`config.mk`:
```
export PLATFORM = ihp-sg13g2
export DESIGN_NAME = sm_seq_divider
export DESIGN_NICKNAME = d
export VERILOG_FILES = /design/src/rtl/sm_arith_pkg.sv /design/src/rtl/sm_div_step.sv /design/src/rtl/sm_seq_divider.sv
export SDC_FILE = /design/constraint.sdc
export NUM_CORES = 1
export LEC_CHECK = 0
export ABC_AREA = 1
export BUFFER_PORTS_ARGS = -buffer_cell sg13g2_buf_2
export CAP_MARGIN = 25
export CELL_PAD_IN_SITES_DETAIL_PLACEMENT = 2
export CELL_PAD_IN_SITES_GLOBAL_PLACEMENT = 2
export CORE_UTILIZATION = 41
export CTS_BUF_LIST = sg13g2_buf_8
export CTS_CLUSTER_DIAMETER = 30
export DETAILED_ROUTE_END_ITERATION = 7
export PLACE_DENSITY_LB_ADDON = 0.25
export SLEW_MARGIN = 10
export SYNTH_ARGS = -nofsm -noshare
export SYNTH_HDL_FRONTEND = slang
export SYNTH_SLANG_ARGS = --single-unit
export TNS_END_PERCENT = 5
```
`constraint.sdc`:
```
create_clock -name clk_i -period 1.9 [get_ports clk_i]
set_clock_uncertainty 0.15 [all_clocks]
set_input_delay 0.38 -clock clk_i [delete_from_list [all_inputs] [get_ports clk_i]]
set_output_delay 0.38 -clock clk_i [all_outputs]
set_load 0.02 [all_outputs]
```
`src/rtl/sm_arith_pkg.sv`:
```
// ----------------------------------------------------------------------------
// sm_arith_pkg
//   Definitions shared by the sign-magnitude multiplier and divider.
//   - Default magnitude widths for the 5x5 -> 9-bit product format.
//   - FSM state encoding for the sequential divider.
//   - Helpers for locating the sign bit and forming a canonical sign,
//     so that a zero magnitude never carries a negative sign.
// ----------------------------------------------------------------------------
package sm_arith_pkg;

    // Product-format (dividend) and operand-format (divisor) magnitude widths.
    localparam int SM_A_MAG_W = 8;
    localparam int SM_B_MAG_W = 4;

    typedef enum logic [1:0] {
        ST_IDLE = 2'd0,
        ST_CALC = 2'd1,
        ST_DONE = 2'd2
    } sm_state_e;

    // The sign bit sits directly above the magnitude field.
    function automatic int sm_sign_pos(input int mag_w);
        return mag_w;
    endfunction

    // Canonical sign: zero magnitudes are always reported as positive.
    function automatic logic sm_sign(input logic sign, input logic mag_is_zero);
        return sign & ~mag_is_zero;
    endfunction

endpackage

```
`src/rtl/sm_div_step.sv`:
```
// ----------------------------------------------------------------------------
// sm_div_step
//   One combinational restoring-division step.
//   Ports:
//     i_rem      B_MAG_W   held partial remainder (always < divisor magnitude)
//     i_bit      1         next dividend bit, MSB first
//     i_dvs_mag  B_MAG_W   divisor magnitude
//     o_rem      B_MAG_W   partial remainder after this step
//     o_q_bit    1         quotient bit produced by this step
// ----------------------------------------------------------------------------
module sm_div_step #(
    parameter int B_MAG_W = 4
) (
    input  logic [B_MAG_W-1:0] i_rem,
    input  logic               i_bit,
    input  logic [B_MAG_W-1:0] i_dvs_mag,
    output logic [B_MAG_W-1:0] o_rem,
    output logic               o_q_bit
);

    logic [B_MAG_W:0]   w_shift;
    logic [B_MAG_W-1:0] w_diff;

    // Because i_rem < divisor, the shifted value fits in B_MAG_W+1 bits.
    assign w_shift = {i_rem, i_bit};
    assign o_q_bit = (w_shift >= {1'b0, i_dvs_mag});

    // When the subtraction happens the true difference is < divisor, so the
    // modulo-2^B_MAG_W difference of the low bits is exact.
    assign w_diff = w_shift[B_MAG_W-1:0] - i_dvs_mag;
    assign o_rem  = o_q_bit ? w_diff : w_shift[B_MAG_W-1:0];

endmodule

```
`src/rtl/sm_seq_divider.sv`:
```
// ----------------------------------------------------------------------------
// sm_seq_divider
//   Sequential sign-magnitude restoring divider, one quotient bit per clock.
//   Inverse of the 5x5 -> 9-bit sign-magnitude multiplier.
//   Ports:
//     clk_i          rising-edge clock
//     rst_i          synchronous active-high reset
//     start_i        request, sampled only in IDLE
//     dividend_i     [A_MAG_W]=sign, [A_MAG_W-1:0]=magnitude
//     divisor_i      [B_MAG_W]=sign, [B_MAG_W-1:0]=magnitude
//     busy_o         high while the quotient bits are being produced
//     done_o         one-cycle pulse, results valid from this cycle
//     quotient_o     sign-magnitude quotient (held until next completion)
//     remainder_o    sign-magnitude remainder, sign follows the dividend
//     div_by_zero_o  last operation had a zero divisor magnitude
// ----------------------------------------------------------------------------
module sm_seq_divider
    import sm_arith_pkg::*;
#(
    parameter int A_MAG_W = SM_A_MAG_W,
    parameter int B_MAG_W = SM_B_MAG_W
) (
    input  logic               clk_i,
    input  logic               rst_i,
    input  logic               start_i,
    input  logic [A_MAG_W:0]   dividend_i,
    input  logic [B_MAG_W:0]   divisor_i,
    output logic               busy_o,
    output logic               done_o,
    output logic [A_MAG_W:0]   quotient_o,
    output logic [B_MAG_W:0]   remainder_o,
    output logic               div_by_zero_o
);

    localparam int A_SIGN = sm_sign_pos(A_MAG_W);
    localparam int B_SIGN = sm_sign_pos(B_MAG_W);
    localparam int CNT_W  = (A_MAG_W > 1) ? $clog2(A_MAG_W) : 1;
    localparam logic [CNT_W-1:0] LAST_STEP = CNT_W'(A_MAG_W - 1);

    sm_state_e          r_state;
    logic [CNT_W-1:0]   r_cnt;
    // Dividend bits shift out of the top while quotient bits shift in at the
    // bottom; after A_MAG_W steps this register holds the quotient magnitude.
    logic [A_MAG_W-1:0] r_dvd;
    logic [B_MAG_W-1:0] r_dvs;
    logic [B_MAG_W-1:0] r_rem;
    logic               r_sign_q;
    logic               r_sign_r;
    logic               r_dbz;

    logic               r_busy;
    logic               r_done;
    logic [A_MAG_W:0]   r_quot;
    logic [B_MAG_W:0]   r_remo;
    logic               r_dbz_o;

    logic [B_MAG_W-1:0] w_rem_next;
    logic               w_q_bit;
    logic               w_dvs_zero;

    assign w_dvs_zero = (divisor_i[B_MAG_W-1:0] == '0);

    sm_div_step #(
        .B_MAG_W (B_MAG_W)
    ) u_step (
        .i_rem     (r_rem),
        .i_bit     (r_dvd[A_MAG_W-1]),
        .i_dvs_mag (r_dvs),
        .o_rem     (w_rem_next),
        .o_q_bit   (w_q_bit)
    );

    always_ff @(posedge clk_i) begin
        if (rst_i) begin
            r_state  <= ST_IDLE;
            r_cnt    <= '0;
            r_dvd    <= '0;
            r_dvs    <= '0;
            r_rem    <= '0;
            r_sign_q <= 1'b0;
            r_sign_r <= 1'b0;
            r_dbz    <= 1'b0;
            r_busy   <= 1'b0;
            r_done   <= 1'b0;
            r_quot   <= '0;
            r_remo   <= '0;
            r_dbz_o  <= 1'b0;
        end else begin
            r_done <= 1'b0;
            unique case (r_state)
                ST_IDLE: begin
                    if (start_i) begin
                        r_dvd    <= dividend_i[A_MAG_W-1:0];
                        r_dvs    <= divisor_i[B_MAG_W-1:0];
                        r_rem    <= '0;
                        r_cnt    <= '0;
                        r_sign_q <= dividend_i[A_SIGN] ^ divisor_i[B_SIGN];
                        r_sign_r <= dividend_i[A_SIGN];
                        r_dbz    <= w_dvs_zero;
                        if (w_dvs_zero) begin
                            // Nothing to compute; report immediately.
                            r_state <= ST_DONE;
                        end else begin
                            r_state <= ST_CALC;
                            r_busy  <= 1'b1;
                        end
                    end
                end

                ST_CALC: begin
                    r_rem <= w_rem_next;
                    r_dvd <= {r_dvd[A_MAG_W-2:0], w_q_bit};
                    r_cnt <= r_cnt + CNT_W'(1);
                    if (r_cnt == LAST_STEP) begin
                        r_state <= ST_DONE;
                        r_busy  <= 1'b0;
                    end
                end

                ST_DONE: begin
                    r_done  <= 1'b1;
                    r_state <= ST_IDLE;
                    if (r_dbz) begin
                        r_quot  <= '0;
                        r_remo  <= '0;
                        r_dbz_o <= 1'b1;
                    end else begin
                        r_quot  <= {sm_sign(r_sign_q, r_dvd == '0), r_dvd};
                        r_remo  <= {sm_sign(r_sign_r, r_rem == '0), r_rem};
                        r_dbz_o <= 1'b0;
                    end
                end

                default: begin
                    r_state <= ST_IDLE;
                    r_busy  <= 1'b0;
                end
            endcase
        end
    end

    assign busy_o        = r_busy;
    assign done_o        = r_done;
    assign quotient_o    = r_quot;
    assign remainder_o   = r_remo;
    assign div_by_zero_o = r_dbz_o;

endmodule

```
== Word-level counts from Yosys, hierarchy flattened ==
Cells that the tools add are included.
Operators by class
  reductions and logical operators: 9
  order comparisons: 1
  add/subtract/negate cells: 2
  bitwise logic cells: 6
  mux-type cells: 19
  eq/ne operators: 6
Operator list (number)
  one-hot mux 8 bit (2 select lines): 1
  two-way mux 9 bit: 1
  zero test 4 bit: 2
  zero test 8 bit: 1
  two-way mux 4 bit: 2
  two-way mux 8 bit: 1
  one-hot mux 4 bit (2 select lines): 1
  two-way mux 2 bit: 3
  inequality test 2 bit, second input constant: 3
  one-hot mux 3 bit (2 select lines): 1
  AND reduction 2 bit: 3
  greater-or-equal comparator 5 x 4 -> 1 bit: 1
  two-way mux 1 bit: 5
  two-way mux 5 bit: 1
  one-hot mux 2 bit (2 select lines): 1
  AND reduction 4 bit: 1
  subtractor 4 bit: 1
  adder 3 x 1 -> 3 bit, second input constant: 1
  equality test 3 bit, second input constant: 1
  two-way mux 3 bit: 1
  NOT 1 bit: 3
  one-hot mux 1 bit (3 select lines): 1
  bitwise AND 1 bit: 2
  equality test 2 x 1 -> 1 bit, second input constant: 1
  4 further kinds: 4
Storage, ports and cells
  bits of input ports: 17
  output and inout bits: 17
  flip-flop bits (word level): 41
  logic and storage cells: 56

== Depth between registers and ports, before layout ==
  depth after elaboration: 4
  depth in mapped cells: 12
  gate-level depth less buffers: 12

== Hierarchy ==
A second synthesis with hierarchy kept.
Unflattened totals
  cell total of the unflattened synthesis: 234
  area, all modules: 3677.6 µm²
By module, submodules not included
  sm_seq_divider: instances 1, cells an instance 204, area each 3401.8 µm², sequential area each 2008.5 µm²
  sm_div_step: instances 1, cells an instance 30, area each 275.8 µm², sequential area each 0.0 µm²

== Least setup slack after synthesis ==
OpenSTA, ideal clock, no wires.
  kind: input port to flip-flop
  start point: input start_i
  end point: register r_dvd[5]
  arrival time: 0.904 ns
  slack: 0.723 ns
  stages on the path: 6
  path buffers: 2
  required time: 1.626 ns
  library setup time: 0.124 ns
  path through: inv_1 > a21oi_1 > buf_2 > buf_2 > o21ai_1 > a21oi_1
Between the ends
  word-level cells in the longest chain between the ends: 2
Ends and longest elaborated chain
  start, declared: line sm_seq_divider.sv:25  | input logic start_i,
  inequality test 2 bit (no line)
  AND reduction 2 bit (no line)
  end signal, assigned: line sm_seq_divider.sv:93  | r_dvd <= dividend_i[A_MAG_W-1:0];
  end signal, assigned: line sm_seq_divider.sv:112  | r_dvd <= {r_dvd[A_MAG_W-2:0], w_q_bit};
  end, declared: line sm_seq_divider.sv:44  | logic [A_MAG_W-1:0] r_dvd;
Every way passes these cells.
A chain may end at the register's enable or synchronous reset.

== Worst setup path after layout ==
  start point: register r_state[1]
  end point: register r_quot[8], in the netlist quotient_o[8]
Between the ends
  word-level cells in the longest chain between the ends: 1
Ends and longest elaborated chain
  start, declared: line sm_seq_divider.sv:40  | sm_state_e r_state;
  start signal, assigned: line sm_seq_divider.sv:75  | r_state <= ST_IDLE;
  start signal, assigned: line sm_seq_divider.sv:102  | r_state <= ST_DONE;
  start signal, assigned: line sm_seq_divider.sv:104  | r_state <= ST_CALC;
  equality test 2 bit: line sm_seq_divider.sv:90  | unique case (r_state)
  end signal, assigned: line sm_seq_divider.sv:128  | r_quot <= {sm_sign(r_sign_q, r_dvd == '0), r_dvd};
  end, declared: line sm_seq_divider.sv:53  | logic [A_MAG_W:0] r_quot;
Every way passes these cells.

==> out/metrics.yaml <==
setup_path:
  r2r_start: "r_state[1]"
  cp-end-kind: "flip-flop"
  critPathArrivalTime_ns: 1.34
  critical_path.cell_chain: "inv_1 -> nor2_2 -> inv_1 -> nor2_2 -> buf_2 -> nand2_1 -> a21oi_1 -> a21oi_1 -> nor2_1"
  critPathLaunchType: "flip-flop"
  worstReg2RegEnd: "quotient_o[8]"
  ff2ff_path_depth: 9
  cpMaxStageDelayCell: "dfrbpq_1"
  r2r_slack_ns: 0.46
  path_max_fanout: 8
  cp.required_ns: 1.80
  slowest_delay_ns: 0.22
  crit_type: "flip-flop to flip-flop"
floorplanning:
  start_util_pct: 42.6
  core_area_mm2: 0.00845
  row_count: 24
  taps: 0
  die_w_um: 129
  num_io_pins: 34
  die_area_mm2: 0.0166
  fp.dieH_um: 129
finish:
  drive_gt1_share_pct: 19.7
  fin_nets: 327
  diodes: 0
  final_area_mm2: 0.00446
  syn_to_final_growth_pct: 24.1
global_route:
  metal3_usage_pct: 10.8
  metal2_usage_pct: 19.0
  grt_pass1_vias: 1949
  grt_pass1_wl_mm: 13.0
  grt_max_degree: 9
  grt_antenna_before_repair: 0
  grt.overflow.total: 0
  grt_use_metal4_pct: 0.346
  grt_usage_pct: 7.26
  busiest_layer: "Metal2"
power:
  finalPower_mw: 2.08
  ir_worst_vdd_mv: 3.53
  p_leak_nw: 262
  power.density_mw_per_mm2: 465
sta:
  fin_tns_setup_ns: 0
  rsz0062_at_grt: "no"
  drv_fanout: 0
  worst_pin_slew_ns: 0.301
  relSlewSlack_pct: 88.0
  hold_viol_final: 0
  period_needed_ns: 1.44
  max_freq_mhz: 693
  setup_viol_count_final: 0
  period_share_pct: 76.0
  final_max_slew_viol_count: 0
drt:
  dr.pass1.iters: 4
  wl_metal2_mm: 4.49
  drc: 0
  wl_metal4_um: 109
  wl_per_cell_um: 25.5
  dr.first_iter.drc_count: 89
  wl_metal3_mm: 3.44
  vias_per_cell: 5.52
  vias: 1739
  final_antenna_net_count: 0
  drt-total-wl_mm: 8.04
yosys:
  netlist_area_mm2: 0.00360
  yosys_warnings: 1
  synth_seq_cells: 41
  synth-seq-area-share_pct: 55.8
  synth_ff_type: "dfrbpq_1"
  ys_types: 27
  syn_inst: 221
  synth_compound_area_share_pct: 18.4
  synth_simple_gate_area_share_pct: 18.6
  avgSynthCellArea_um2: 16.3
  synthXorXnorAreaFrac_pct: 1.21
  muxShareOfSynthArea_pct: 0
  synth_comb_area_leader: "simple AND/OR/NAND/NOR gates"
worst_hold_path:
  hp-start: "r_sign_r"
  holdPathEnd: "r_sign_r"
  min_path_type: "flip-flop to flip-flop"
  hold_depth: 2
clocking:
  numCtsBuffers: 9
  postCtsSetupRepairBufs: 0
  clock_sinks: 41
  cts_tree: "built"
  hold_buffers: 0
  cts_resized: 0
  clockBufferDepth: 2
  cts_root_buffer: "buf_8"
  insertion_delay_ns: 0.17
  cts.clk_slew.worst_paths_ns: 0.03
  htreeDepth: 3
placement:
  portBuffers: 33
  post_dp_cell_area_mm2: 0.00421
  place.gp.congestion: 0.473
  place_hpwl_mm: 6.15
run:
  maxCapViolCount: 0
outcome:
  outcome: "completed"
==> flip-flops by register name, indices dropped and copies added, names as in the netlist <==
| signal | flops |
|---|---|
| div_by_zero_o | 1 |
| quotient_o | 9 |
| remainder_o | 5 |
| r_rem | 4 |
| done_o | 1 |
| r_state | 2 |
| r_cnt | 3 |
| r_sign_r | 1 |
| r_dbz | 1 |
| r_dvs | 4 |
| r_sign_q | 1 |
| busy_o | 1 |
| r_dvd | 8 |
==> synth_stat cells (2+ instances only) <==
library cell  instances  area [um^2]
nor4_1                4         43.5
nor2_2                8         87.1
nor2_1               22          160
nand3_1               5         45.4
nor2b_1               8         72.6
nor3_1                5         45.4
dfrbpq_1             41         2010
inv_2                 2         14.5
o21ai_1              18          163
a22oi_1              13          141
inv_1                16         87.1
nand2b_1              2         18.1
xnor2_1               2         29.0
nand2_2               6         65.3
nand2_1              15          109
buf_1                 7         50.8
buf_2                 3         27.2
a21oi_1              35          318
==> metal layers <==
layer / share of wire [%] / vias up
Metal5: 0 / -
Metal3: 43 / 14
Metal4: 1.4 / 0
Metal1: - / 926
Metal2: 56 / 799
==> worst max path at each step <==
stage	start	to	slack (ns)	depth (start not counted)
after floorplan	start_i	r_dvd[5]	0.72	6
after global placement	start_i	r_dvd[5]	0.47	7
after detailed placement	start_i	r_dvd[4]	0.40	7
after CTS	r_state[1]	quotient_o[8]	0.46	9
after global routing	r_state[1]	quotient_o[8]	0.34	9
final	r_state[1]	quotient_o[8]	0.46	9
==> layout make-up <==
type,instances,area [um^2]
clock buffers,9,212
tie cells,41,298
clock inverters,7,38.1
repair buffers,49,417
multi-input cells,149,1380
fillers,544,3980
inverters,19,112
flip-flops and latches,41,2010
==> placed cells by master (no fill, tap or decap), drive strengths merged <==
master and count:
nand3 5, buf 58, a21o 1, a21oi 36, a22oi 13, nor4 4, nand2 21, a221oi 1
nand2b 2, xnor2 2, nor2 30, nor3 5, and3 1, xor2 1, nor2b 8, dfrbpq 41
or2 1, inv 26, o21ai 18, tiehi 41
==> logic make-up after synthesis <==
kind of cell           Yosys count
AND/OR/NAND/NOR                 77
buffers and inverters           30
XOR/XNOR                         3
flip-flops                      41
AO/OA/AOI/OAI                   69
other                            1
==> per-stage QoR <==
step	setup WS (ns)	instances	hold slack [ns]	utilization [%]
after floorplan	0.723	261	0.115	-
after global placement	0.473	299	0.129	49.9
after detailed placement	0.397	299	0.131	49.9
after CTS	0.463	315	0.152	52.8
after global routing	0.345	315	0.172	52.8
final	0.456	315	0.154	52.8
==> power breakdown <==
group	switching (mW)	internal, mW
logic	0.135	0.0681
clock network	0.248	0.359
registers	0.0330	1.23
==> worst max-delay path, delay by kind of cell (launching register included) <==
family	cells	cell delay, ns
buffers and inverters	3	0.39
AND/OR/NAND/NOR	4	0.43
AO/OA/AOI/OAI	2	0.12
flip-flops	1	0.22
Power figures use the tool's default switching activity.
